This run uses the IHP SG13G2 PDK with a modified .lib file. The gates' delay, capacitance and power values were changed, so the results differ from those of the original IHP SG13G2. The other PDK files (.lef, .gds, wire RC) are unchanged.

**src/rtl/sobel_pkg.sv**
```systemverilog
// sobel_pkg: image geometry, datapath widths and shared types for the Sobel
// readout path. The FSM, address generator and readout all import the same
// constants so the frame geometry has exactly one definition.
//   IMG_W / IMG_H / NUM_PIX : frame geometry (raster order, one entry per pixel)
//   ADDR_W                  : result memory address width
//   PIX_W                   : width of Gx, Gy and the output magnitude
package sobel_pkg;

  localparam int IMG_W   = 32;
  localparam int IMG_H   = 32;
  localparam int NUM_PIX = IMG_W * IMG_H;
  localparam int ADDR_W  = 10;
  localparam int PIX_W   = 4;

  // One buffered output pixel: magnitude plus start/end-of-line and end-of-frame.
  localparam int FIFO_W  = PIX_W + 3;

  typedef enum logic [1:0] {
    ST_IDLE  = 2'd0,
    ST_READ  = 2'd1,
    ST_DRAIN = 2'd2,
    ST_FIN   = 2'd3
  } rd_state_e;

  typedef struct packed {
    logic [PIX_W-1:0] data;
    logic             sol;
    logic             eol;
    logic             eof;
  } pix_entry_t;

  // |Gx|+|Gy| clamped to the all-ones code when the PIX_W+1 bit sum carries.
  function automatic logic [PIX_W-1:0] sat_add(input logic [PIX_W-1:0] a,
                                               input logic [PIX_W-1:0] b);
    logic [PIX_W:0] s;
    s = {1'b0, a} + {1'b0, b};
    return s[PIX_W] ? {PIX_W{1'b1}} : s[PIX_W-1:0];
  endfunction

endpackage

```
**src/rtl/sobel_readout_if.sv**
```systemverilog
// sobel_readout_if: raster pixel stream from the Sobel readout to the
// display/UART sink.
//   pix_valid/pix_ready : handshake
//   pix_data            : saturated gradient magnitude
//   pix_sol/eol/eof     : start-of-line, end-of-line, end-of-frame markers
//
// Handshake: a beat transfers on a rising clk edge where pix_valid and
// pix_ready are both high. Once pix_valid is raised, pix_data and the markers
// hold stable and pix_valid stays high until that transfer happens; pix_valid
// never depends on pix_ready, pix_ready may depend on pix_valid.
interface sobel_readout_if;

  logic                        pix_valid;
  logic                        pix_ready;
  logic [sobel_pkg::PIX_W-1:0] pix_data;
  logic                        pix_sol;
  logic                        pix_eol;
  logic                        pix_eof;

  modport master (
    output pix_valid,
    output pix_data,
    output pix_sol,
    output pix_eol,
    output pix_eof,
    input  pix_ready
  );

  modport slave (
    input  pix_valid,
    input  pix_data,
    input  pix_sol,
    input  pix_eol,
    input  pix_eof,
    output pix_ready
  );

endinterface

```
**src/rtl/readout_skid_fifo.sv**
```systemverilog
// readout_skid_fifo: 2-entry synchronous FIFO that absorbs the one-cycle
// memory read latency so the readout can stream at full rate under backpressure.
//   clk, rst   : clock, synchronous active-high reset (empties the FIFO)
//   push/push_data : write one entry (ignored when full and not popping)
//   pop/pop_data   : pop_data is the head; pop removes it (ignored when empty)
//   count          : current occupancy, 0..2
module readout_skid_fifo #(
  parameter int W = 8
) (
  input  logic         clk,
  input  logic         rst,
  input  logic         push,
  input  logic [W-1:0] push_data,
  input  logic         pop,
  output logic [W-1:0] pop_data,
  output logic [1:0]   count
);

  logic [W-1:0] mem_q [2];
  logic         wr_ptr_q;
  logic         rd_ptr_q;
  logic [1:0]   count_q;
  logic         do_push;
  logic         do_pop;

  assign do_pop  = pop && (count_q != 2'd0);
  // A full FIFO may still accept a push in the same cycle it pops.
  assign do_push = push && ((count_q != 2'd2) || do_pop);

  always_ff @(posedge clk) begin
    if (rst) begin
      mem_q[0] <= '0;
      mem_q[1] <= '0;
      wr_ptr_q <= 1'b0;
      rd_ptr_q <= 1'b0;
      count_q  <= 2'd0;
    end else begin
      if (do_push) begin
        mem_q[wr_ptr_q] <= push_data;
        wr_ptr_q        <= ~wr_ptr_q;
      end
      if (do_pop) begin
        rd_ptr_q <= ~rd_ptr_q;
      end
      case ({do_push, do_pop})
        2'b10:   count_q <= count_q + 2'd1;
        2'b01:   count_q <= count_q - 2'd1;
        default: count_q <= count_q;
      endcase
    end
  end

  assign pop_data = mem_q[rd_ptr_q];
  assign count    = count_q;

endmodule

```
**src/rtl/sobel_readout.sv**
```systemverilog
// sobel_readout: drains the Gx/Gy result memories after the Sobel pass and
// streams saturated magnitudes in raster order.
//   clk, rst        : clock, synchronous active-high reset (aborts a frame)
//   start           : one-cycle pulse, accepted only in IDLE
//   rd_en, rd_addr  : shared read strobe/address for Gx and Gy memories
//   gx_data,gy_data : memory read data, valid one cycle after rd_en
//   pix             : output pixel stream (master side)
//   busy, done      : busy from the cycle after start; done pulses after the
//                     last pixel has been accepted
//   dbg_state, dbg_fifo_count : FSM state and skid FIFO occupancy
module sobel_readout
  import sobel_pkg::*;
(
  input  logic               clk,
  input  logic               rst,
  input  logic               start,
  output logic               rd_en,
  output logic [ADDR_W-1:0]  rd_addr,
  input  logic [PIX_W-1:0]   gx_data,
  input  logic [PIX_W-1:0]   gy_data,
  sobel_readout_if.master    pix,
  output logic               busy,
  output logic               done,
  output rd_state_e          dbg_state,
  output logic [1:0]         dbg_fifo_count
);

  localparam logic [ADDR_W-1:0] LAST_ADDR = ADDR_W'(NUM_PIX - 1);
  localparam logic [ADDR_W-1:0] IMG_W_A   = ADDR_W'(IMG_W);

  rd_state_e         state_q;
  logic [ADDR_W-1:0] rd_addr_q;
  logic [ADDR_W-1:0] inflight_addr_q;
  logic              inflight_q;
  logic              busy_q;
  logic              done_q;

  logic [1:0]        fifo_count;
  logic              pop;
  logic [2:0]        credit_used;
  logic [2:0]        credit_limit;
  logic [ADDR_W-1:0] col;
  pix_entry_t        push_entry;
  pix_entry_t        head_entry;

  assign pop = pix.pix_valid && pix.pix_ready;

  // Slots already spoken for: buffered entries plus the read whose data is on
  // the bus this cycle. A pop this cycle frees one slot in time for the data
  // of a read issued now, which is what lets the stream run at one pixel per
  // cycle while never overflowing the two entries.
  assign credit_used  = {1'b0, fifo_count} + {2'b00, inflight_q};
  assign credit_limit = pop ? 3'd3 : 3'd2;
  assign rd_en        = (state_q == ST_READ) && (credit_used < credit_limit);

  // Markers are derived from the address of the returning read so they travel
  // through the FIFO alongside the magnitude.
  assign col             = inflight_addr_q % IMG_W_A;
  assign push_entry.data = sat_add(gx_data, gy_data);
  assign push_entry.sol  = (col == '0);
  assign push_entry.eol  = (col == IMG_W_A - ADDR_W'(1));
  assign push_entry.eof  = (inflight_addr_q == LAST_ADDR);

  always_ff @(posedge clk) begin
    if (rst) begin
      state_q         <= ST_IDLE;
      rd_addr_q       <= '0;
      inflight_addr_q <= '0;
      inflight_q      <= 1'b0;
      busy_q          <= 1'b0;
      done_q          <= 1'b0;
    end else begin
      inflight_q <= rd_en;
      if (rd_en) begin
        inflight_addr_q <= rd_addr_q;
      end
      done_q <= 1'b0;
      case (state_q)
        ST_IDLE: begin
          if (start) begin
            state_q   <= ST_READ;
            rd_addr_q <= '0;
            busy_q    <= 1'b1;
          end
        end
        ST_READ: begin
          if (rd_en) begin
            // The address parks on the last pixel rather than wrapping.
            if (rd_addr_q == LAST_ADDR) begin
              state_q <= ST_DRAIN;
            end else begin
              rd_addr_q <= rd_addr_q + ADDR_W'(1);
            end
          end
        end
        ST_DRAIN: begin
          // Finish on the edge that accepts the final pixel so done follows
          // the last handshake by exactly one cycle.
          if (!inflight_q &&
              ((fifo_count == 2'd0) || ((fifo_count == 2'd1) && pop))) begin
            state_q <= ST_FIN;
            done_q  <= 1'b1;
            busy_q  <= 1'b0;
          end
        end
        ST_FIN: begin
          state_q <= ST_IDLE;
        end
        default: begin
          state_q <= ST_IDLE;
        end
      endcase
    end
  end

  readout_skid_fifo #(
    .W (FIFO_W)
  ) u_fifo (
    .clk       (clk),
    .rst       (rst),
    .push      (inflight_q),
    .push_data (push_entry),
    .pop       (pop),
    .pop_data  (head_entry),
    .count     (fifo_count)
  );

  assign pix.pix_valid = (fifo_count != 2'd0);
  assign pix.pix_data  = head_entry.data;
  assign pix.pix_sol   = head_entry.sol;
  assign pix.pix_eol   = head_entry.eol;
  assign pix.pix_eof   = head_entry.eof;

  assign rd_addr        = rd_addr_q;
  assign busy           = busy_q;
  assign done           = done_q;
  assign dbg_state      = state_q;
  assign dbg_fifo_count = fifo_count;

endmodule
```
**src/flat_wrapper.sv**
```systemverilog
// flat-port wrapper written by rule: the top's interface ports become plain ports
module sobel_readout_flat import sobel_pkg::*;
  (clk, rst, start, rd_en, rd_addr, gx_data, gy_data, busy, done, dbg_state, dbg_fifo_count, pix_pix_valid, pix_pix_data, pix_pix_sol, pix_pix_eol, pix_pix_eof, pix_pix_ready);
  sobel_readout_if pix_i ();
  input  logic clk;
  input  logic rst;
  input  logic start;
  output logic rd_en;
  output logic [ADDR_W-1:0] rd_addr;
  input  logic [PIX_W-1:0] gx_data;
  input  logic [PIX_W-1:0] gy_data;
  output logic busy;
  output logic done;
  output rd_state_e dbg_state;
  output logic [1:0] dbg_fifo_count;
  output wire logic [$bits(pix_i.pix_valid)-1:0] pix_pix_valid;
  output wire logic [$bits(pix_i.pix_data)-1:0] pix_pix_data;
  output wire logic [$bits(pix_i.pix_sol)-1:0] pix_pix_sol;
  output wire logic [$bits(pix_i.pix_eol)-1:0] pix_pix_eol;
  output wire logic [$bits(pix_i.pix_eof)-1:0] pix_pix_eof;
  input wire logic [$bits(pix_i.pix_ready)-1:0] pix_pix_ready;
  assign pix_pix_valid = pix_i.pix_valid;
  assign pix_pix_data = pix_i.pix_data;
  assign pix_pix_sol = pix_i.pix_sol;
  assign pix_pix_eol = pix_i.pix_eol;
  assign pix_pix_eof = pix_i.pix_eof;
  assign pix_i.pix_ready = pix_pix_ready;
  sobel_readout u_core (.clk(clk), .rst(rst), .start(start), .rd_en(rd_en), .rd_addr(rd_addr), .gx_data(gx_data), .gy_data(gy_data), .pix(pix_i), .busy(busy), .done(done), .dbg_state(dbg_state), .dbg_fifo_count(dbg_fifo_count));
endmodule
```
**config.mk**
```make
export PLATFORM = ihp-sg13g2
export DESIGN_NAME = sobel_readout_flat
export DESIGN_NICKNAME = d
export VERILOG_FILES = /design/src/rtl/sobel_pkg.sv /design/src/rtl/sobel_readout_if.sv /design/src/rtl/readout_skid_fifo.sv /design/src/rtl/sobel_readout.sv /design/src/flat_wrapper.sv
export SDC_FILE = /design/constraint.sdc
export NUM_CORES = 1
export LEC_CHECK = 0
export BUFFER_PORTS_ARGS = -buffer_cell sg13g2_buf_2
export CAP_MARGIN = 30
export CORE_ASPECT_RATIO = 1.75
export CORE_MARGIN = 24
export CORE_UTILIZATION = 50
export DETAILED_ROUTE_END_ITERATION = 8
export HOLD_SLACK_MARGIN = 0.1
export LIB_FILES = /design/modified/sg13g2_stdcell_typ_1p20V_25C.lib
export PLACE_DENSITY = 0.83
export SLEW_MARGIN = 20
export SYNTH_ARGS = -nofsm -noshare
export SYNTH_HDL_FRONTEND = slang
export SYNTH_SLANG_ARGS = --single-unit
```
**constraint.sdc**
```tcl
create_clock -name clk -period 4.65 [get_ports clk]
set_clock_uncertainty 0.05 [all_clocks]
set_input_delay 0.465 -clock clk [delete_from_list [all_inputs] [get_ports clk]]
set_output_delay 0.465 -clock clk [all_outputs]
set_load 0.02 [all_outputs]
```
**ihp-sg13g2_excerpts/config.mk**
```make
# Excerpt of ihp-sg13g2/config.mk
# The design's config.mk overrides what is set with ?=.
export DONT_USE_CELLS += \
sg13g2_lgcp_1 \
sg13g2_sighold \
sg13g2_slgcp_1 \
sg13g2_dfrbp_2
export IO_PLACER_V ?= Metal2
export IO_PLACER_H ?= Metal3
export MIN_ROUTING_LAYER    ?= Metal2
export MAX_ROUTING_LAYER    ?= Metal5
```
**ihp-sg13g2_excerpts/tech.lef**
```lef
# Excerpt of ihp-sg13g2/lef/sg13g2_tech.lef
LAYER Metal2
  TYPE ROUTING ;
  DIRECTION VERTICAL ;
  PITCH 0.48 ;
  WIDTH 0.20 ;
END Metal2
LAYER Metal3
  TYPE ROUTING ;
  DIRECTION HORIZONTAL ;
  PITCH 0.42 ;
  WIDTH 0.20 ;
END Metal3
LAYER Metal4
  TYPE ROUTING ;
  DIRECTION VERTICAL ;
  PITCH 0.48 ;
  WIDTH 0.20 ;
END Metal4
LAYER Metal5
  TYPE ROUTING ;
  DIRECTION HORIZONTAL ;
  PITCH 0.42 ;
  WIDTH 0.20 ;
END Metal5
# Excerpt of ihp-sg13g2/lef/sg13g2_stdcell.lef
SITE CoreSite
  CLASS CORE ;
  SIZE 0.48 BY 3.78 ;
END CoreSite
```
**ihp-sg13g2_excerpts/setRC.tcl**
```tcl
# Excerpt of ihp-sg13g2/setRC.tcl
# kohm/um and pF/um, for estimates until the routed wires are extracted.
set_layer_rc -layer Metal2 -resistance 2.53519E-03 -capacitance 1.69121E-04
set_layer_rc -layer Metal3 -resistance 1.54329E-03 -capacitance 1.82832E-04
set_layer_rc -layer Metal4 -resistance 6.31424E-04 -capacitance 1.66454E-04
set_layer_rc -layer Metal5 -resistance 6.84051E-04 -capacitance 8.57431E-05
set_wire_rc -signal -resistance 2.07259E-03 -capacitance 1.73072E-04
set_wire_rc -clock -resistance 2.48603E-03 -capacitance 1.44812E-04
```
**ihp-sg13g2_excerpts/modified/cells.lib**
```liberty
/* modified .lib: these are not the original PDK's values */
/* An excerpt, not the whole library; the values are the modified ones that the flow read. Cells:
   for some kinds of gate, the type with the most instances after synthesis of run 1. Some cells of
   the worst setup path after synthesis of run 1 are included. Some of that path's arcs have their
   delay table, with only the index points near the path's slews and loads. Further tables are
   examples, with their first few index points only. Everything else is left out. */
/* /design/modified/sg13g2_stdcell_typ_1p20V_25C.lib (modified) */
library (sg13g2_stdcell_typ_1p20V_25C) {
  delay_model : table_lookup;
  capacitive_load_unit (1,pf);
  leakage_power_unit : "1pW";
  time_unit : "1ns";
  voltage_unit : "1V";
  input_threshold_pct_fall : 50;
  input_threshold_pct_rise : 50;
  nom_voltage : 1.2;
  output_threshold_pct_fall : 50;
  output_threshold_pct_rise : 50;
  slew_lower_threshold_pct_fall : 20;
  slew_lower_threshold_pct_rise : 20;
  slew_upper_threshold_pct_fall : 80;
  slew_upper_threshold_pct_rise : 80;
  power_lut_template (POWER_7x7ds1) {
    variable_1 : input_transition_time;
    variable_2 : total_output_net_capacitance;
  }
  lu_table_template (TIMING_DELAY_7x7ds1) {
    variable_1 : input_net_transition;
    variable_2 : total_output_net_capacitance;
  }
  power_lut_template (passive_POWER_7x1ds1) {
    variable_1 : input_transition_time;
  }
  cell (sg13g2_a21oi_1) {
    area : 9.072;
    cell_leakage_power : 122.49;
    pin (Y) {
      direction : "output";
      function : "!((A1*A2)+B1)";
      timing () {
        related_pin : "A1";
        timing_sense : negative_unate;
        timing_type : combinational;
        cell_rise (TIMING_DELAY_7x7ds1) {
          index_1 ("0.0186, 0.0966");
          index_2 ("0.001, 0.0234");
          values ( \
            "0.0558231, 0.212657", \
            "0.0864509, 0.251283" \
          );
        }
      }
    }
    pin (A1) {
      direction : "input";
      capacitance : 0.00355643;
    }
    pin (A2) {
      direction : "input";
      capacitance : 0.0035984;
    }
    pin (B1) {
      direction : "input";
      capacitance : 0.00339638;
    }
  }
  cell (sg13g2_and2_1) {
    area : 9.072;
    cell_leakage_power : 134.858;
    pin (X) {
      direction : "output";
      function : "(A*B)";
      timing () {
        related_pin : "A";
        timing_sense : positive_unate;
        timing_type : combinational;
        cell_rise (TIMING_DELAY_7x7ds1) {
          index_1 ("0.0186, 0.0966, 0.174");
          index_2 ("0.001, 0.0234, 0.039");
          values ( \
            "0.0742532, 0.151292, 0.200239", \
            "0.110306, 0.188434, 0.237297", \
            "0.133964, 0.213018, 0.262134" \
          );
        }
      }
    }
    pin (A) {
      direction : "input";
      capacitance : 0.0021866;
    }
    pin (B) {
      direction : "input";
      capacitance : 0.00218106;
    }
  }
  cell (sg13g2_buf_1) {
    area : 7.2576;
    cell_leakage_power : 146.722;
    pin (X) {
      direction : "output";
      function : "A";
    }
    pin (A) {
      direction : "input";
      capacitance : 0.002535;
    }
  }
  cell (sg13g2_buf_2) {
    area : 9.072;
    pin (X) {
      direction : "output";
      function : "A";
      timing () {
        related_pin : "A";
        timing_sense : positive_unate;
        timing_type : combinational;
        cell_rise (TIMING_DELAY_7x7ds1) {
          index_1 ("0.0186, 0.0966, 0.174");
          index_2 ("0.0468, 0.078");
          values ( \
            "0.141346, 0.190363", \
            "0.18449, 0.233453", \
            "0.21328, 0.262319" \
          );
        }
        cell_fall (TIMING_DELAY_7x7ds1) {
          index_1 ("0.0966, 0.174");
          index_2 ("0.001, 0.0468");
          values ( \
            "0.109008, 0.179367", \
            "0.135724, 0.208216" \
          );
        }
      }
    }
    pin (A) {
      direction : "input";
      capacitance : 0.00293357;
    }
  }
  cell (sg13g2_dfrbpq_1) {
    area : 48.9888;
    cell_leakage_power : 796.405;
    pin (Q) {
      direction : "output";
      function : "IQ";
      timing () {
        related_pin : "CLK";
        timing_sense : non_unate;
        timing_type : rising_edge;
        cell_rise (TIMING_DELAY_7x7ds1) {
          index_1 ("0.0186, 0.0966, 0.174");
          index_2 ("0.001, 0.0234, 0.039");
          values ( \
            "0.215711, 0.305747, 0.365523", \
            "0.267559, 0.358389, 0.418325", \
            "0.302982, 0.393645, 0.453566" \
          );
        }
      }
    }
    pin (CLK) {
      direction : "input";
      capacitance : 0.00254811;
      internal_power () {
        rise_power (passive_POWER_7x1ds1) {
          index_1 ("0.0186, 0.0966");
          values ( \
            "0.00938978, 0.00906142" \
          );
        }
      }
    }
    pin (D) {
      direction : "input";
      capacitance : 0.00130605;
    }
    pin (RESET_B) {
      direction : "input";
      capacitance : 0.00467973;
    }
    ff (IQ,IQN) {
      clear : "RESET_B'";
      clocked_on : "CLK";
      next_state : "D";
    }
  }
  cell (sg13g2_inv_1) {
    area : 5.4432;
    cell_leakage_power : 74.3438;
    pin (Y) {
      direction : "output";
      function : "!(A)";
    }
    pin (A) {
      direction : "input";
      capacitance : 0.0026954;
    }
  }
  cell (sg13g2_inv_4) {
    area : 10.8864;
    pin (Y) {
      direction : "output";
      function : "!(A)";
      timing () {
        related_pin : "A";
        timing_sense : negative_unate;
        timing_type : combinational;
        cell_rise (TIMING_DELAY_7x7ds1) {
          index_1 ("0.0186, 0.0966, 0.174");
          index_2 ("0.001, 0.0936");
          values ( \
            "0.0205533, 0.103824", \
            "0.0382112, 0.155994", \
            "0.0467042, 0.197218" \
          );
        }
      }
    }
    pin (A) {
      direction : "input";
      capacitance : 0.0105478;
    }
  }
  cell (sg13g2_mux2_1) {
    area : 18.144;
    cell_leakage_power : 320.241;
    pin (X) {
      direction : "output";
      function : "(!S*A0)+(S*A1)";
      timing () {
        related_pin : "A0";
        timing_sense : positive_unate;
        timing_type : combinational;
        cell_rise (TIMING_DELAY_7x7ds1) {
          index_1 ("0.0186, 0.0966");
          index_2 ("0.001, 0.0234");
          values ( \
            "0.101869, 0.192928", \
            "0.147661, 0.239148" \
          );
        }
      }
    }
    pin (A0) {
      direction : "input";
      capacitance : 0.00236347;
    }
    pin (A1) {
      direction : "input";
      capacitance : 0.00245192;
    }
    pin (S) {
      direction : "input";
      capacitance : 0.00429276;
    }
  }
  cell (sg13g2_nand2_1) {
    area : 7.2576;
    cell_leakage_power : 154.367;
    pin (Y) {
      direction : "output";
      function : "!(A*B)";
      internal_power () {
        related_pin : "B";
        rise_power (POWER_7x7ds1) {
          index_1 ("0.0186, 0.0966, 0.174");
          index_2 ("0.001, 0.0234");
          values ( \
            "0.00245523, 0.00264093", \
            "0.00226322, 0.00246959", \
            "0.00240965, 0.00239197" \
          );
        }
      }
    }
    pin (A) {
      direction : "input";
      capacitance : 0.00369399;
    }
    pin (B) {
      direction : "input";
      capacitance : 0.00381199;
    }
  }
  cell (sg13g2_nand2b_2) {
    area : 14.5152;
    pin (Y) {
      direction : "output";
      function : "!(!A_N*B)";
      timing () {
        related_pin : "A_N";
        timing_sense : positive_unate;
        timing_type : combinational;
        cell_rise (TIMING_DELAY_7x7ds1) {
          index_1 ("0.0966, 0.174");
          index_2 ("0.001, 0.0468");
          values ( \
            "0.127704, 0.209764", \
            "0.159391, 0.242798" \
          );
        }
      }
    }
    pin (A_N) {
      direction : "input";
      capacitance : 0.00281559;
    }
    pin (B) {
      direction : "input";
      capacitance : 0.00718804;
    }
  }
  cell (sg13g2_nor2_1) {
    area : 7.2576;
    cell_leakage_power : 94.5328;
    pin (Y) {
      direction : "output";
      function : "!(A+B)";
    }
    pin (A) {
      direction : "input";
      capacitance : 0.00374004;
    }
    pin (B) {
      direction : "input";
      capacitance : 0.00359044;
    }
  }
  cell (sg13g2_nor2b_2) {
    area : 12.7008;
    pin (Y) {
      direction : "output";
      function : "!(A+!B_N)";
      timing () {
        related_pin : "B_N";
        timing_sense : positive_unate;
        timing_type : combinational;
        cell_rise (TIMING_DELAY_7x7ds1) {
          index_1 ("0.0186, 0.0966");
          index_2 ("0.001, 0.0468");
          values ( \
            "0.127263, 0.346651", \
            "0.188866, 0.408446" \
          );
        }
      }
    }
    pin (A) {
      direction : "input";
      capacitance : 0.00697613;
    }
    pin (B_N) {
      direction : "input";
      capacitance : 0.00329698;
    }
  }
  cell (sg13g2_o21ai_1) {
    area : 9.072;
    cell_leakage_power : 124.107;
    pin (Y) {
      direction : "output";
      function : "!((A1+A2)*B1)";
      timing () {
        related_pin : "A1";
        timing_sense : negative_unate;
        timing_type : combinational;
        cell_rise (TIMING_DELAY_7x7ds1) {
          index_1 ("0.0186, 0.0966");
          index_2 ("0.001, 0.0234, 0.039");
          values ( \
            "0.0748625, 0.250462, 0.370702", \
            "0.10679, 0.286756, 0.407313" \
          );
        }
      }
      internal_power () {
        related_pin : "B1";
        rise_power (POWER_7x7ds1) {
          index_1 ("0.0186, 0.0966, 0.174");
          index_2 ("0.001, 0.0234, 0.039");
          values ( \
            "0.00210589, 0.0027445, 0.00273502", \
            "0.00191518, 0.002451, 0.00249946", \
            "0.00209956, 0.00227113, 0.00244068" \
          );
        }
      }
    }
    pin (A1) {
      direction : "input";
      capacitance : 0.00407958;
    }
    pin (A2) {
      direction : "input";
      capacitance : 0.00404213;
    }
    pin (B1) {
      direction : "input";
      capacitance : 0.00388365;
    }
  }
  cell (sg13g2_or4_1) {
    area : 14.5152;
    cell_leakage_power : 255.665;
    pin (X) {
      direction : "output";
      function : "(A+B+C+D)";
      timing () {
        related_pin : "A";
        timing_sense : positive_unate;
        timing_type : combinational;
        cell_rise (TIMING_DELAY_7x7ds1) {
          index_1 ("0.0186, 0.0966");
          index_2 ("0.001, 0.0234, 0.039");
          values ( \
            "0.0871395, 0.176976, 0.233975", \
            "0.142713, 0.232352, 0.28937" \
          );
        }
      }
    }
    pin (A) {
      direction : "input";
      capacitance : 0.00284664;
    }
    pin (B) {
      direction : "input";
      capacitance : 0.00274687;
    }
    pin (C) {
      direction : "input";
      capacitance : 0.00271083;
    }
    pin (D) {
      direction : "input";
      capacitance : 0.00262052;
    }
  }
  cell (sg13g2_tiehi) {
    area : 7.2576;
    cell_leakage_power : 68.518;
    pin (L_HI) {
      direction : "output";
      function : "1";
    }
  }
  cell (sg13g2_xor2_1) {
    area : 14.5152;
    cell_leakage_power : 271.681;
    pin (X) {
      direction : "output";
      function : "(A^B)";
      timing () {
        related_pin : "A";
        timing_sense : non_unate;
        timing_type : combinational;
        cell_rise (TIMING_DELAY_7x7ds1) {
          index_1 ("0.0186, 0.0966");
          index_2 ("0.001, 0.0234");
          values ( \
            "0.0810422, 0.26312", \
            "0.120529, 0.308798" \
          );
        }
      }
    }
    pin (A) {
      direction : "input";
      capacitance : 0.00511329;
    }
    pin (B) {
      direction : "input";
      capacitance : 0.00457069;
    }
  }
}
```
The following results are with the modified .lib, not the original.
# ---- Cells and area after synthesis of run 1, for the excerpt's cell types
# lib_cell count area_um2
set synth_cell_usage {}
lappend synth_cell_usage {dfrbpq_1 44 2155.5}
lappend synth_cell_usage {nand2_1 40 290.3}
lappend synth_cell_usage {o21ai_1 22 199.6}
lappend synth_cell_usage {a21oi_1 19 172.4}
lappend synth_cell_usage {nor2_1 17 123.4}
lappend synth_cell_usage {inv_1 13 70.8}
lappend synth_cell_usage {mux2_1 9 163.3}
lappend synth_cell_usage {and2_1 8 72.6}
lappend synth_cell_usage {or4_1 5 72.6}
lappend synth_cell_usage {buf_1 5 36.3}
lappend synth_cell_usage {xor2_1 3 43.5}
lappend synth_cell_usage {nor2b_2 3 38.1}
lappend synth_cell_usage {buf_2 3 27.2}
lappend synth_cell_usage {nand2b_2 1 14.5}
lappend synth_cell_usage {inv_4 1 10.9}
lappend synth_cell_usage {tiehi 1 7.3}
lappend synth_cell_usage {{types not in the excerpt (17)} 72 776.5}
lappend synth_cell_usage {total 266 4274.7}

# ---- Slew, load and delay along the worst setup path after synthesis of run 1
# OpenSTA, ideal clock, no wires.
dict set report synth_launch {
  kind {in2out}
  input_arrival_ns 0.4650
}
# lib_cell arc edge_in_out input_slew_ns fanout load_cap_pF arc_delay_ns out_arrival_ns
set synth_arcs {}
lappend synth_arcs {nor2b_2 B_N->Y rise->rise 0.0000 3 0.0111 0.1609 0.6259}
lappend synth_arcs {nand2b_2 A_N->Y rise->rise 0.1201 4 0.0149 0.1623 0.7882}
lappend synth_arcs {nand3_1 B->Y rise->fall 0.0603 1 0.0029 0.0940 0.8822}
lappend synth_arcs {buf_2 A->X fall->fall 0.1017 6 0.0278 0.1520 1.0341}
lappend synth_arcs {inv_4 A->Y fall->rise 0.0629 6 0.0222 0.0542 1.0883}
lappend synth_arcs {buf_2 A->X rise->rise 0.0462 10 0.0557 0.1705 1.2588}
dict set report synth_capture {
  t_arrival_ns 1.2588
  required_time_ns 4.1350
  path_slack_ns 2.8762
}

The following results are with the modified .lib, not the original.
==> results of run 1 <==
## power by group through the flow
stage          Combinational [W]  Sequential, W  Clock, W
6_report               0.0000717       0.000449  0.000192
3_3_place_gp           0.0000697       0.000455         0
5_1_grt                0.0000795       0.000450  0.000212
4_1_cts                0.0000714       0.000449  0.000197
3_5_place_dp           0.0000712       0.000456         0
2_1_floorplan          0.0000465       0.000456         0
## Yosys cell counts (all sizes together) (8+ instances only)
| cell type | n |
|---|---|
| nor2 | 17 |
| inv | 14 |
| buf | 9 |
| nor2b | 12 |
| dfrbpq | 44 |
| a21oi | 20 |
| nand2b | 9 |
| o21ai | 22 |
| nand3 | 14 |
| and2 | 8 |
| mux2 | 9 |
| nand2 | 40 |
## cells by family after synthesis
kind of cell,count (synthesis),synth area share (%)
xor gates and xnor gates,5,1.70
DFF,44,50.4
buffers and inverters,23,3.74
muxes,9,3.82
and+or+nand+nor,129,27.0
AOI/OAI and AO/OA,55,13.1
other,1,0.170
## stage by stage
step                      cells  instance area (um^2)  util [%]
final                       360                  5070      62.1
after global routing        360                  5070      62.1
after CTS                   360                  5070      62.1
after detailed placement    347                  4920      60.3
after global placement      347                  4920      60.3
after floorplan             309                  4590         -
## layer usage
metal   up-vias  GRT usage (%)  routed length, um  share of wire [%]
Metal1     1102              -                  -                  -
Metal5        -              0                  0                  0
Metal4        0          0.142                485                5.9
Metal2      906           18.8               5070                 61
Metal3       66           6.92               2690                 33
## worst min-delay path: cells and delay by family (launching register included)
family / cells / cell delay (ns)
flip-flops: 1 / 0.26
AND/OR/NAND/NOR: 1 / 0.05
AO/OA/AOI/OAI: 1 / 0.04
## sequential cells by signal, indices dropped and copies added (netlist names), named ones only
signal / count
u_core.busy: 1
u_core.dbg_state: 2
u_core.done: 1
u_core.inflight_addr_q: 10
u_core.inflight_q: 1
u_core.rd_addr: 10
u_core.u_fifo.count: 2
u_core.u_fifo.mem_q: 14
u_core.u_fifo.rd_ptr_q: 1
u_core.u_fifo.wr_ptr_q: 1
## how the worst min path moves through the flow
stage	to	start	slack (ns)
after floorplan	u_core.u_fifo.mem_q[0][1]$_SDFFCE_PN0P_	u_core.u_fifo.mem_q[0][1]$_SDFFCE_PN0P_	0.31
after global placement	u_core.u_fifo.mem_q[0][1]$_SDFFCE_PN0P_	u_core.u_fifo.mem_q[0][1]$_SDFFCE_PN0P_	0.32
after detailed placement	u_core.u_fifo.mem_q[0][6]$_SDFFCE_PN0P_	u_core.u_fifo.mem_q[0][6]$_SDFFCE_PN0P_	0.33
after CTS	u_core.u_fifo.mem_q[0][1]$_SDFFCE_PN0P_	u_core.u_fifo.mem_q[0][1]$_SDFFCE_PN0P_	0.35
after global routing	u_core.u_fifo.mem_q[1][5]$_SDFFCE_PN0P_	u_core.u_fifo.mem_q[1][5]$_SDFFCE_PN0P_	0.37
final	u_core.u_fifo.mem_q[1][5]$_SDFFCE_PN0P_	u_core.u_fifo.mem_q[1][5]$_SDFFCE_PN0P_	0.35
## cells in the final DEF, fill, tap and decap left out, drive strengths merged, types with 7 or more instances in the layout
cell type | netlist | layout
nand2 | 40 | 40
buf | 9 | 56
inv | 14 | 18
tiehi | 1 | 44
and2 | 8 | 8
nand3 | 14 | 14
nor2b | 12 | 12
dfrbpq | 44 | 44
mux2 | 9 | 9
nand4 | 7 | 7
nand2b | 9 | 9
a21oi | 20 | 20
nor2 | 17 | 17
o21ai | 22 | 22
## final cells by class
class                   count  area (um^2)  area share, %
flip-flops and latches     44         2160           42.5
clock buffers               9          131           2.58
tie cells                  44          319           6.30
inverters                  14         81.6           1.61
multi-input cells         198         1950           38.5
clock inverters             4         21.8          0.430
repair buffers             47          406           8.02
==> impl_metrics.csv, run 1 <==
group,metric,value,unit
timing,clock.fmax,481,MHz
yosys,synth_seq_area_share,50.4,%
yosys,synth_ff_type,"dfrbpq_1",
routing,wl_per_cell,22.9,um
hold_path,hold_path_depth,2,
run,drv_cap,0,
hold_path,hp-class,"reg2reg",
critical_path,crit_chain,"nor2b_2 > nand3_1 > inv_4 > buf_2",
critical_path,path_delay_family,"simple AND/OR/NAND/NOR gates",
final_layout,num_antenna_cells,0,
floorplanning,io_pins,37,
timing,finalSetupViolCount,0,
power_and_ir_drop,p_per_area,141,nW/um^2
timing,rsz0062_at_grt,"no",
yosys,synth.area.top_cells,"dfrbpq_1 50%, nand2_1 6.8%, o21ai_1 4.7%",
timing,hold_ws,0.350,ns
power_and_ir_drop,internal_power,0.000583,W
floorplanning,die_width,118,um
cts,ctsResizeCount,0,
power_and_ir_drop,p_sw_share,18.1,%
cts,cts_tree,"built",
critical_path,r2r-end,"u_core.u_fifo.mem_q[1][5]$_SDFFCE_PN0P_",
yosys,synth_cell_types,33,
routing,drt_pass1_iterations,4,
power_and_ir_drop,power.net_switching,0.000129,W
global_routing,grt_pass1_wl,13.4,mm
floorplanning,core.rowCount,31,
critical_path,worstSetupPathType,"reg2out",
cts,clkLatencyLatePin,0.27,ns
yosys,netlist_area,4270,um^2
placement,dp_hpwl,6.74,mm
timing,timing.slew.headroom,80.4,%
cts,clockRootBuffer,"buf_4",
critical_path,crit_path_max_incr_delay,0.42,ns
yosys,syn_inst,266,
placement,io_buffers,36,
cts,cts-hold-fix-buffers,0,
yosys,synth_warnings,1,
critical_path,path_max_fanout,7,
global_routing,gr-usage-all-layers,6.08,%
routing,via_count,2074,
power_and_ir_drop,p_seq_share,63.0,%
cts,cts.path.max_buffers,2,
critical_path,critPathLaunch,"u_core.dbg_state[0]$_SDFFE_PP0P_",
floorplanning,n_tap_cell,0,
cts,cts_sinks,44,
final_layout,nets,370,
timing,min_period_over_period,44.7,%
yosys,yosysTopAreaCell,"dfrbpq_1",
final_layout,n_fill_cell,440,
power_and_ir_drop,total_power,0.000713,W
floorplanning,start_util,52.4,%
yosys,avgSynthCellArea,16.1,um^2
routing,ant_nets,0,
placement,place_ws,2.56,ns
timing,period_minus_slack,2.08,ns
timing,slew_violations,0,
cts,cts_setup_buffers,0,
status,status,"finished clean",
timing,fanout_violations,0,
routing,wirelength,8.24,mm
yosys,synth_top_area_share,50.4,%
critical_path,critPathRequiredTime,4.14,ns
critical_path,start_kind,"flip-flop",
power_and_ir_drop,power_frac_comb,10.1,%
global_routing,antenna_found_initial,0,
floorplanning,core-area,8160,um^2
power_and_ir_drop,p_leak,265,nW
floorplanning,die_y,170,um
critical_path,cp_num_buf_inv,2,
power_and_ir_drop,vdd_drop_max,1.21,mV
yosys,synth-seq-cells,44,
placement,gp_congestion,0.492,
critical_path,worstPathArrival,1.56,ns
critical_path,cp.depth,4,
cts,htree_levels,3,
timing,hold_violations,0,
routing,drtIter0Drc,206,
timing,worst_slew_pin_slew,0.492,ns
cts,cts_made_buffers,9,
final_layout,drive_above_1_share,14.4,%
power_and_ir_drop,clkPwrFrac,26.9,%
global_routing,grt_max_degree,9,
floorplanning,die_area,20100,um^2
critical_path,reg2reg_depth,7,
final_layout,synthToLayoutAreaGrowth,18.5,%
critical_path,slowest_stage,"nor2b_2",
critical_path,critPathCaptureType,"output pin",
global_routing,grt_pass1_vias,2017,
critical_path,r2r_start,"u_core.u_fifo.count[1]$_SDFFE_PP0P_",
routing,route.detailed.drc,0,
critical_path,r2r_setup_slack,2.65,ns
cts,clkTransAtPathRegs,0.05,ns
routing,routed_via_density,5.76,
critical_path,endpoint,"rd_en",
global_routing,grt-ovfl-total,0,
timing,tns,0,ns
timing,final.setup.worst_slack,2.57,ns
(Power assumes the default switching activity.)
==> run 2, diff against run 1 <==
- PLACE_DENSITY: 0.83 -> 0.86
- clock period: 4.65 -> 1.9 ns (I/O delays scaled with it)
The following results are with the modified .lib, not the original.
==> run 2 against run 1 <==
Effect of this change: first-iteration DRC count is 17% lower; sequential power is 140% higher; design area increased by 3.9%; critical path depth increased by 3; cell count grew 6.7%; count of clock-buffer cells in the layout is the same; power increased by 150%; non-clock buffer count rose by 24; routed wire length increased by 3.7%; worst hold slack lost 0.10 ns; global-route usage grew 0.13 points; register-to-register slack got worse by 2.5 ns; critical endpoint unchanged; largest cell class unchanged; highest routed layer unchanged.
==> impl_metrics.csv, run 2 (synthesis gave the netlist of run 1 again) <==
group,metric,value,unit
status,status,"finished clean",
final_layout,synthToLayoutAreaGrowth,23.1,%
timing,fanout_violations,0,
routing,drtIter0Drc,172,
routing,via_count,2161,
hold_path,hp-class,"in2reg",
routing,route.detailed.drc,0,
cts,cts_tree,"built",
floorplanning,start_util,52.4,%
critical_path,critPathRequiredTime,1.66,ns
final_layout,final_cell_mix,"44 x tiehi, 43 x dfrbpq_1, 40 x nand2_1, 38 x buf_2, 31 x buf_1",
critical_path,cp_num_buf_inv,4,
global_routing,grt_max_degree,9,
final_layout,num_antenna_cells,0,
critical_path,r2r-end,"u_core.rd_addr[9]$_SDFFE_PP0P_",
critical_path,crit_top_cell,"buf_2",
power_and_ir_drop,p_per_area,334,nW/um^2
critical_path,r2r_start,"u_core.rd_addr[5]$_SDFFE_PP0P_",
placement,dp_cells,364,
hold_path,hold_path_depth,3,
final_layout,largest_register_ffs,14,
cts,clkLatencyLatePin,0.27,ns
critical_path,crit_path_max_incr_delay,0.29,ns
cts,clockRootBuffer,"buf_4",
power_and_ir_drop,total_power,0.00176,W
final_layout,layout_commonest_cell,"tiehi",
placement,gp_congestion,0.508,
final_layout,largest_register,"u_core.u_fifo.mem_q",
floorplanning,die_width,118,um
timing,period_minus_slack,1.82,ns
hold_path,min_from,"gy_data[3]",
final_layout,nets,394,
hold_path,worstHoldEndpoint,"u_core.u_fifo.mem_q[0][6]$_SDFFCE_PN0P_",
critical_path,crit_chain,"nor2b_2 > o21ai_1 > nand3_1 > buf_1 > inv_4 > buf_2 > buf_2",
global_routing,antenna_found_initial,0,
timing,finalSetupViolCount,0,
cts,clkTransAtPathRegs,0.05,ns
floorplanning,die_area,20100,um^2
timing,timing.slew.headroom,82.5,%
floorplanning,n_tap_cell,0,
timing,worst_slew_pin_slew,0.440,ns
global_routing,grt_pass1_wl,13.6,mm
critical_path,worstSetupPathType,"reg2out",
floorplanning,core.rowCount,31,
critical_path,r2r_setup_slack,0.14,ns
floorplanning,core-area,8160,um^2
cts,cts_sinks,44,
final_layout,fin_util,64.5,%
cts,cts_made_buffers,9,
timing,clock.fmax,549,MHz
timing,slew_violations,0,
routing,wirelength,8.55,mm
power_and_ir_drop,vdd_drop_max,2.58,mV
floorplanning,die_y,170,um
floorplanning,io_pins,37,
critical_path,start_kind,"flip-flop",
routing,wl_per_cell,22.3,um
cts,cts.path.max_buffers,2,
timing,hold_violations,0,
routing,routed_via_density,5.63,
global_routing,grt-ovfl-total,0,
critical_path,slowest_stage,"dfrbpq_2",
final_layout,layoutNonFillerInstCount,384,
critical_path,path_max_fanout,8,
routing,drt_pass1_iterations,4,
run,drv_cap,0,
timing,min_period_over_period,95.8,%
critical_path,path_delay_family,"buffers and inverters",
global_routing,grt_pass1_vias,2088,
cts,htree_levels,3,
timing,tns,0,ns
placement,dp_hpwl,6.74,mm
global_routing,gr-usage-all-layers,6.20,%
power_and_ir_drop,p_leak,248,nW
final_layout,drive_above_1_share,14.6,%
critical_path,critPathCaptureType,"output pin",
critical_path,worstPathArrival,1.58,ns
timing,hold_ws,0.249,ns
critical_path,reg2reg_depth,6,
routing,ant_nets,0,
placement,io_buffers,36,
==> run 2: worst max path at each step <==
stage                                      from                                to  slack [ns]  cells past startpoint
6_report           u_core.inflight_q$_SDFF_PP0_                             rd_en        0.08                      7
5_1_grt            u_core.inflight_q$_SDFF_PP0_                             rd_en       -0.01                      7
3_5_place_dp       u_core.inflight_q$_SDFF_PP0_  u_core.dbg_state[0]$_SDFFE_PP0P_        0.14                      7
3_3_place_gp       u_core.inflight_q$_SDFF_PP0_  u_core.dbg_state[0]$_SDFFE_PP0P_        0.17                      7
4_1_cts            u_core.inflight_q$_SDFF_PP0_                             rd_en        0.03                      7
2_1_floorplan  u_core.dbg_state[0]$_SDFFE_PP0P_    u_core.rd_addr[1]$_SDFFE_PP0P_        0.26                      4
==> run 2: per-layer routing <==
layer / track usage [%] / routed length (um) / vias to the layer above
Metal3: 6.94 / 2800 / 56
Metal2: 19.2 / 5410 / 958
Metal5: 0 / 0 / -
Metal4: 0.284 / 341 / 0
Metal1: - / - / 1147
==> run 2: worst min-delay path: stages <==
cell and delay, ns:
buf_2 0.08, nor2_1 0.11, o21ai_1 0.10
==> run 2: per-stage QoR <==
step	setup WS, ns	area [um^2]
3_3_place_gp	0.166	5040
2_1_floorplan	0.258	4590
4_1_cts	0.0328	5230
3_5_place_dp	0.136	5040
5_1_grt	-0.0121	5260
6_report	0.0796	5260
==> run 2: layout make-up <==
type,count,area (um^2)
Tie cell,44,319
Multi-Input combinational cell,198,1950
Clock buffer,9,131
Inverter,14,81.6
Sequential cell,44,2160
Clock inverter,4,21.8
Fill cell,448,2890
Timing Repair Buffer,71,601
==> run 2: power breakdown <==
part / switching [W] / total, W / internal [W]
combinational: 0.000106 / 0.000192 / 0.0000858
clock: 0.000203 / 0.000471 / 0.000268
sequential: 0.0000120 / 0.00110 / 0.00108
==> run 2: timing repair <==
item | in CTS | in global routing
setup buffers | 2 | 4
hold buffers | 1 | 0
resized for setup | 0 | 1
endpoints found under the setup margin | 1 | 13
hold endpoints to repair | 3 | 0
pin swaps | 2 | 2
==> run 3, diff against run 2 <==
- CTS_BUF_LIST: default -> sg13g2_buf_8
- SKIP_CTS_REPAIR_TIMING: default -> 1
The following results are with the modified .lib, not the original.
==> run 3 against run 2 <==
Effect of this change: non-clock buffer count down 1; maximum frequency down 3.6%; die area unchanged; power up 17%; combinational power about the same; cell count down 0.26%; highest routed layer is now Metal5; sequential power about the same.
==> impl_metrics.csv, run 3 (synthesis gave the netlist of run 1 again) <==
group,metric,value,unit
timing,min_period_over_period,99.3,%
routing,routed_via_density,5.62,
power_and_ir_drop,p_seq_share,53.5,%
power_and_ir_drop,clkPwrFrac,37.2,%
status,status,"finished clean",
critical_path,critPathCaptureType,"output pin",
floorplanning,start_util,52.4,%
critical_path,critPathRequiredTime,1.66,ns
placement,place_ws,0.136,ns
hold_path,min_from,"rst",
routing,via_count,2153,
power_and_ir_drop,p_sw_share,17.2,%
critical_path,path_max_fanout,8,
timing,clock.fmax,530,MHz
timing,period_minus_slack,1.89,ns
timing,worst_slew_pin_slew,0.428,ns
hold_path,hold_path_depth,2,
cts,clockRootBuffer,"buf_8",
critical_path,crit_path_max_incr_delay,0.28,ns
floorplanning,die_y,170,um
critical_path,r2r-end,"u_core.dbg_state[0]$_SDFFE_PP0P_",
final_layout,largest_register,"u_core.u_fifo.mem_q",
final_layout,layout_commonest_cell,"tiehi",
global_routing,grt-ovfl-total,0,
routing,wirelength,8.57,mm
floorplanning,core-area,8160,um^2
timing,timing.slew.headroom,83.0,%
critical_path,worstPathArrival,1.65,ns
final_layout,largest_register_ffs,14,
timing,slew_violations,0,
cts,htree_levels,3,
power_and_ir_drop,power_frac_comb,9.3,%
placement,dp_cells,364,
floorplanning,die_area,20100,um^2
floorplanning,die_width,118,um
global_routing,antenna_found_initial,0,
cts,clkTransAtPathRegs,0.03,ns
cts,cts.path.max_buffers,2,
critical_path,start_kind,"flip-flop",
cts,cts_made_buffers,9,
cts,cts_tree,"built",
critical_path,crit_top_cell,"buf_2",
timing,hold_violations,0,
power_and_ir_drop,internal_power,0.00170,W
critical_path,worstSetupPathType,"reg2out",
power_and_ir_drop,vdd_drop_max,2.48,mV
routing,wl_per_cell,22.4,um
power_and_ir_drop,p_per_area,386,nW/um^2
critical_path,r2r_start,"u_core.inflight_q$_SDFF_PP0_",
timing,hold_ws,0.161,ns
final_layout,synthToLayoutAreaGrowth,24.8,%
hold_path,hp-class,"in2reg",
critical_path,reg2reg_depth,7,
global_routing,grt_pass1_wl,13.3,mm
critical_path,slowest_stage,"dfrbpq_2",
power_and_ir_drop,power.net_switching,0.000355,W
placement,gp_congestion,0.508,
routing,drtIter0Drc,266,
global_routing,gr-usage-all-layers,6.10,%
global_routing,grt_pass1_vias,2063,
routing,route.detailed.drc,0,
timing,tns,0,ns
routing,ant_nets,0,
floorplanning,io_pins,37,
global_routing,grt_max_degree,9,
final_layout,final_cell_mix,"44 x tiehi, 43 x dfrbpq_1, 40 x nand2_1, 38 x buf_2, 30 x buf_1",
placement,io_buffers,36,
final_layout,nets,393,
routing,drt_pass1_iterations,4,
floorplanning,core.rowCount,31,
placement,dp_hpwl,6.74,mm
run,drv_cap,0,
timing,finalSetupViolCount,0,
critical_path,crit_chain,"nor2b_2 > o21ai_1 > nand3_1 > buf_2 > inv_4 > buf_4 > buf_2",
final_layout,drive_above_1_share,14.9,%
floorplanning,n_tap_cell,0,
timing,final.setup.worst_slack,0.0125,ns
timing,fanout_violations,0,
power_and_ir_drop,p_leak,249,nW
final_layout,num_antenna_cells,0,
critical_path,r2r_setup_slack,0.11,ns
cts,cts_sinks,44,
cts,clkLatencyLatePin,0.20,ns
hold_path,worstHoldEndpoint,"u_core.rd_addr[0]$_SDFFE_PP0P_",
final_layout,layoutNonFillerInstCount,383,
## run 3: cell count changes in the layout (fill, tap and decap cells not counted)
cell	previous run	this run
buf_8	0	9
buf_4	10	2
buf_1	31	30
dlygate4sd3_1	1	0
## run 3: layout make-up
class                      instances  area [um^2]
clock buffer                       9          212
clock inverter                     4         21.8
fill                             433         2820
inverter                          14         81.6
multi-input combinational        198         1950
sequential                        44         2160
tie                               44          319
timing repair buffer              70          591
## run 3: how the worst max path moves through the flow
stage | startpoint | endpoint | slack (ns) | depth (start not counted)
after floorplan | u_core.dbg_state[0]$_SDFFE_PP0P_ | u_core.rd_addr[1]$_SDFFE_PP0P_ | 0.26 | 4
after global placement | u_core.inflight_q$_SDFF_PP0_ | u_core.dbg_state[0]$_SDFFE_PP0P_ | 0.17 | 7
after detailed placement | u_core.inflight_q$_SDFF_PP0_ | u_core.dbg_state[0]$_SDFFE_PP0P_ | 0.14 | 7
after CTS | u_core.inflight_q$_SDFF_PP0_ | rd_en | -0.03 | 7
after global routing | u_core.inflight_q$_SDFF_PP0_ | rd_en | -0.08 | 7
final | u_core.inflight_q$_SDFF_PP0_ | rd_en | 0.01 | 7
## run 3: through the flow
stage / area [um^2] / util (%) / power, W
global placement: 5040 / 61.8 / 0.00129
floorplan: 4590 / - / 0.00123
CTS: 5280 / 64.7 / 0.00206
global route: 5340 / 65.4 / 0.00213
finish: 5340 / 65.4 / 0.00206
detailed placement: 5040 / 61.8 / 0.00129
## run 3: critical path: cells and delay by family, from the launching register on
kind | cells | cell delay (ns)
AO/OA/AOI/OAI | 1 | 0.20
buffers and inverters | 4 | 0.52
flip-flops | 1 | 0.28
AND/OR/NAND/NOR | 2 | 0.44
## run 3: layer usage
metal	wire length [um]	up-vias	track usage, %
Metal4	440	2	0.213
Metal5	7	-	0
Metal1	-	1144	-
Metal2	5360	931	19.0
Metal3	2760	76	6.85
## run 3: power groups by stage
stage | clock network, W | registers (W) | logic, W
2_1_floorplan | 0 | 0.00111 | 0.000114
3_3_place_gp | 0 | 0.00111 | 0.000178
3_5_place_dp | 0 | 0.00111 | 0.000182
4_1_cts | 0.000773 | 0.00110 | 0.000182
5_1_grt | 0.000813 | 0.00110 | 0.000210
6_report | 0.000766 | 0.00110 | 0.000191
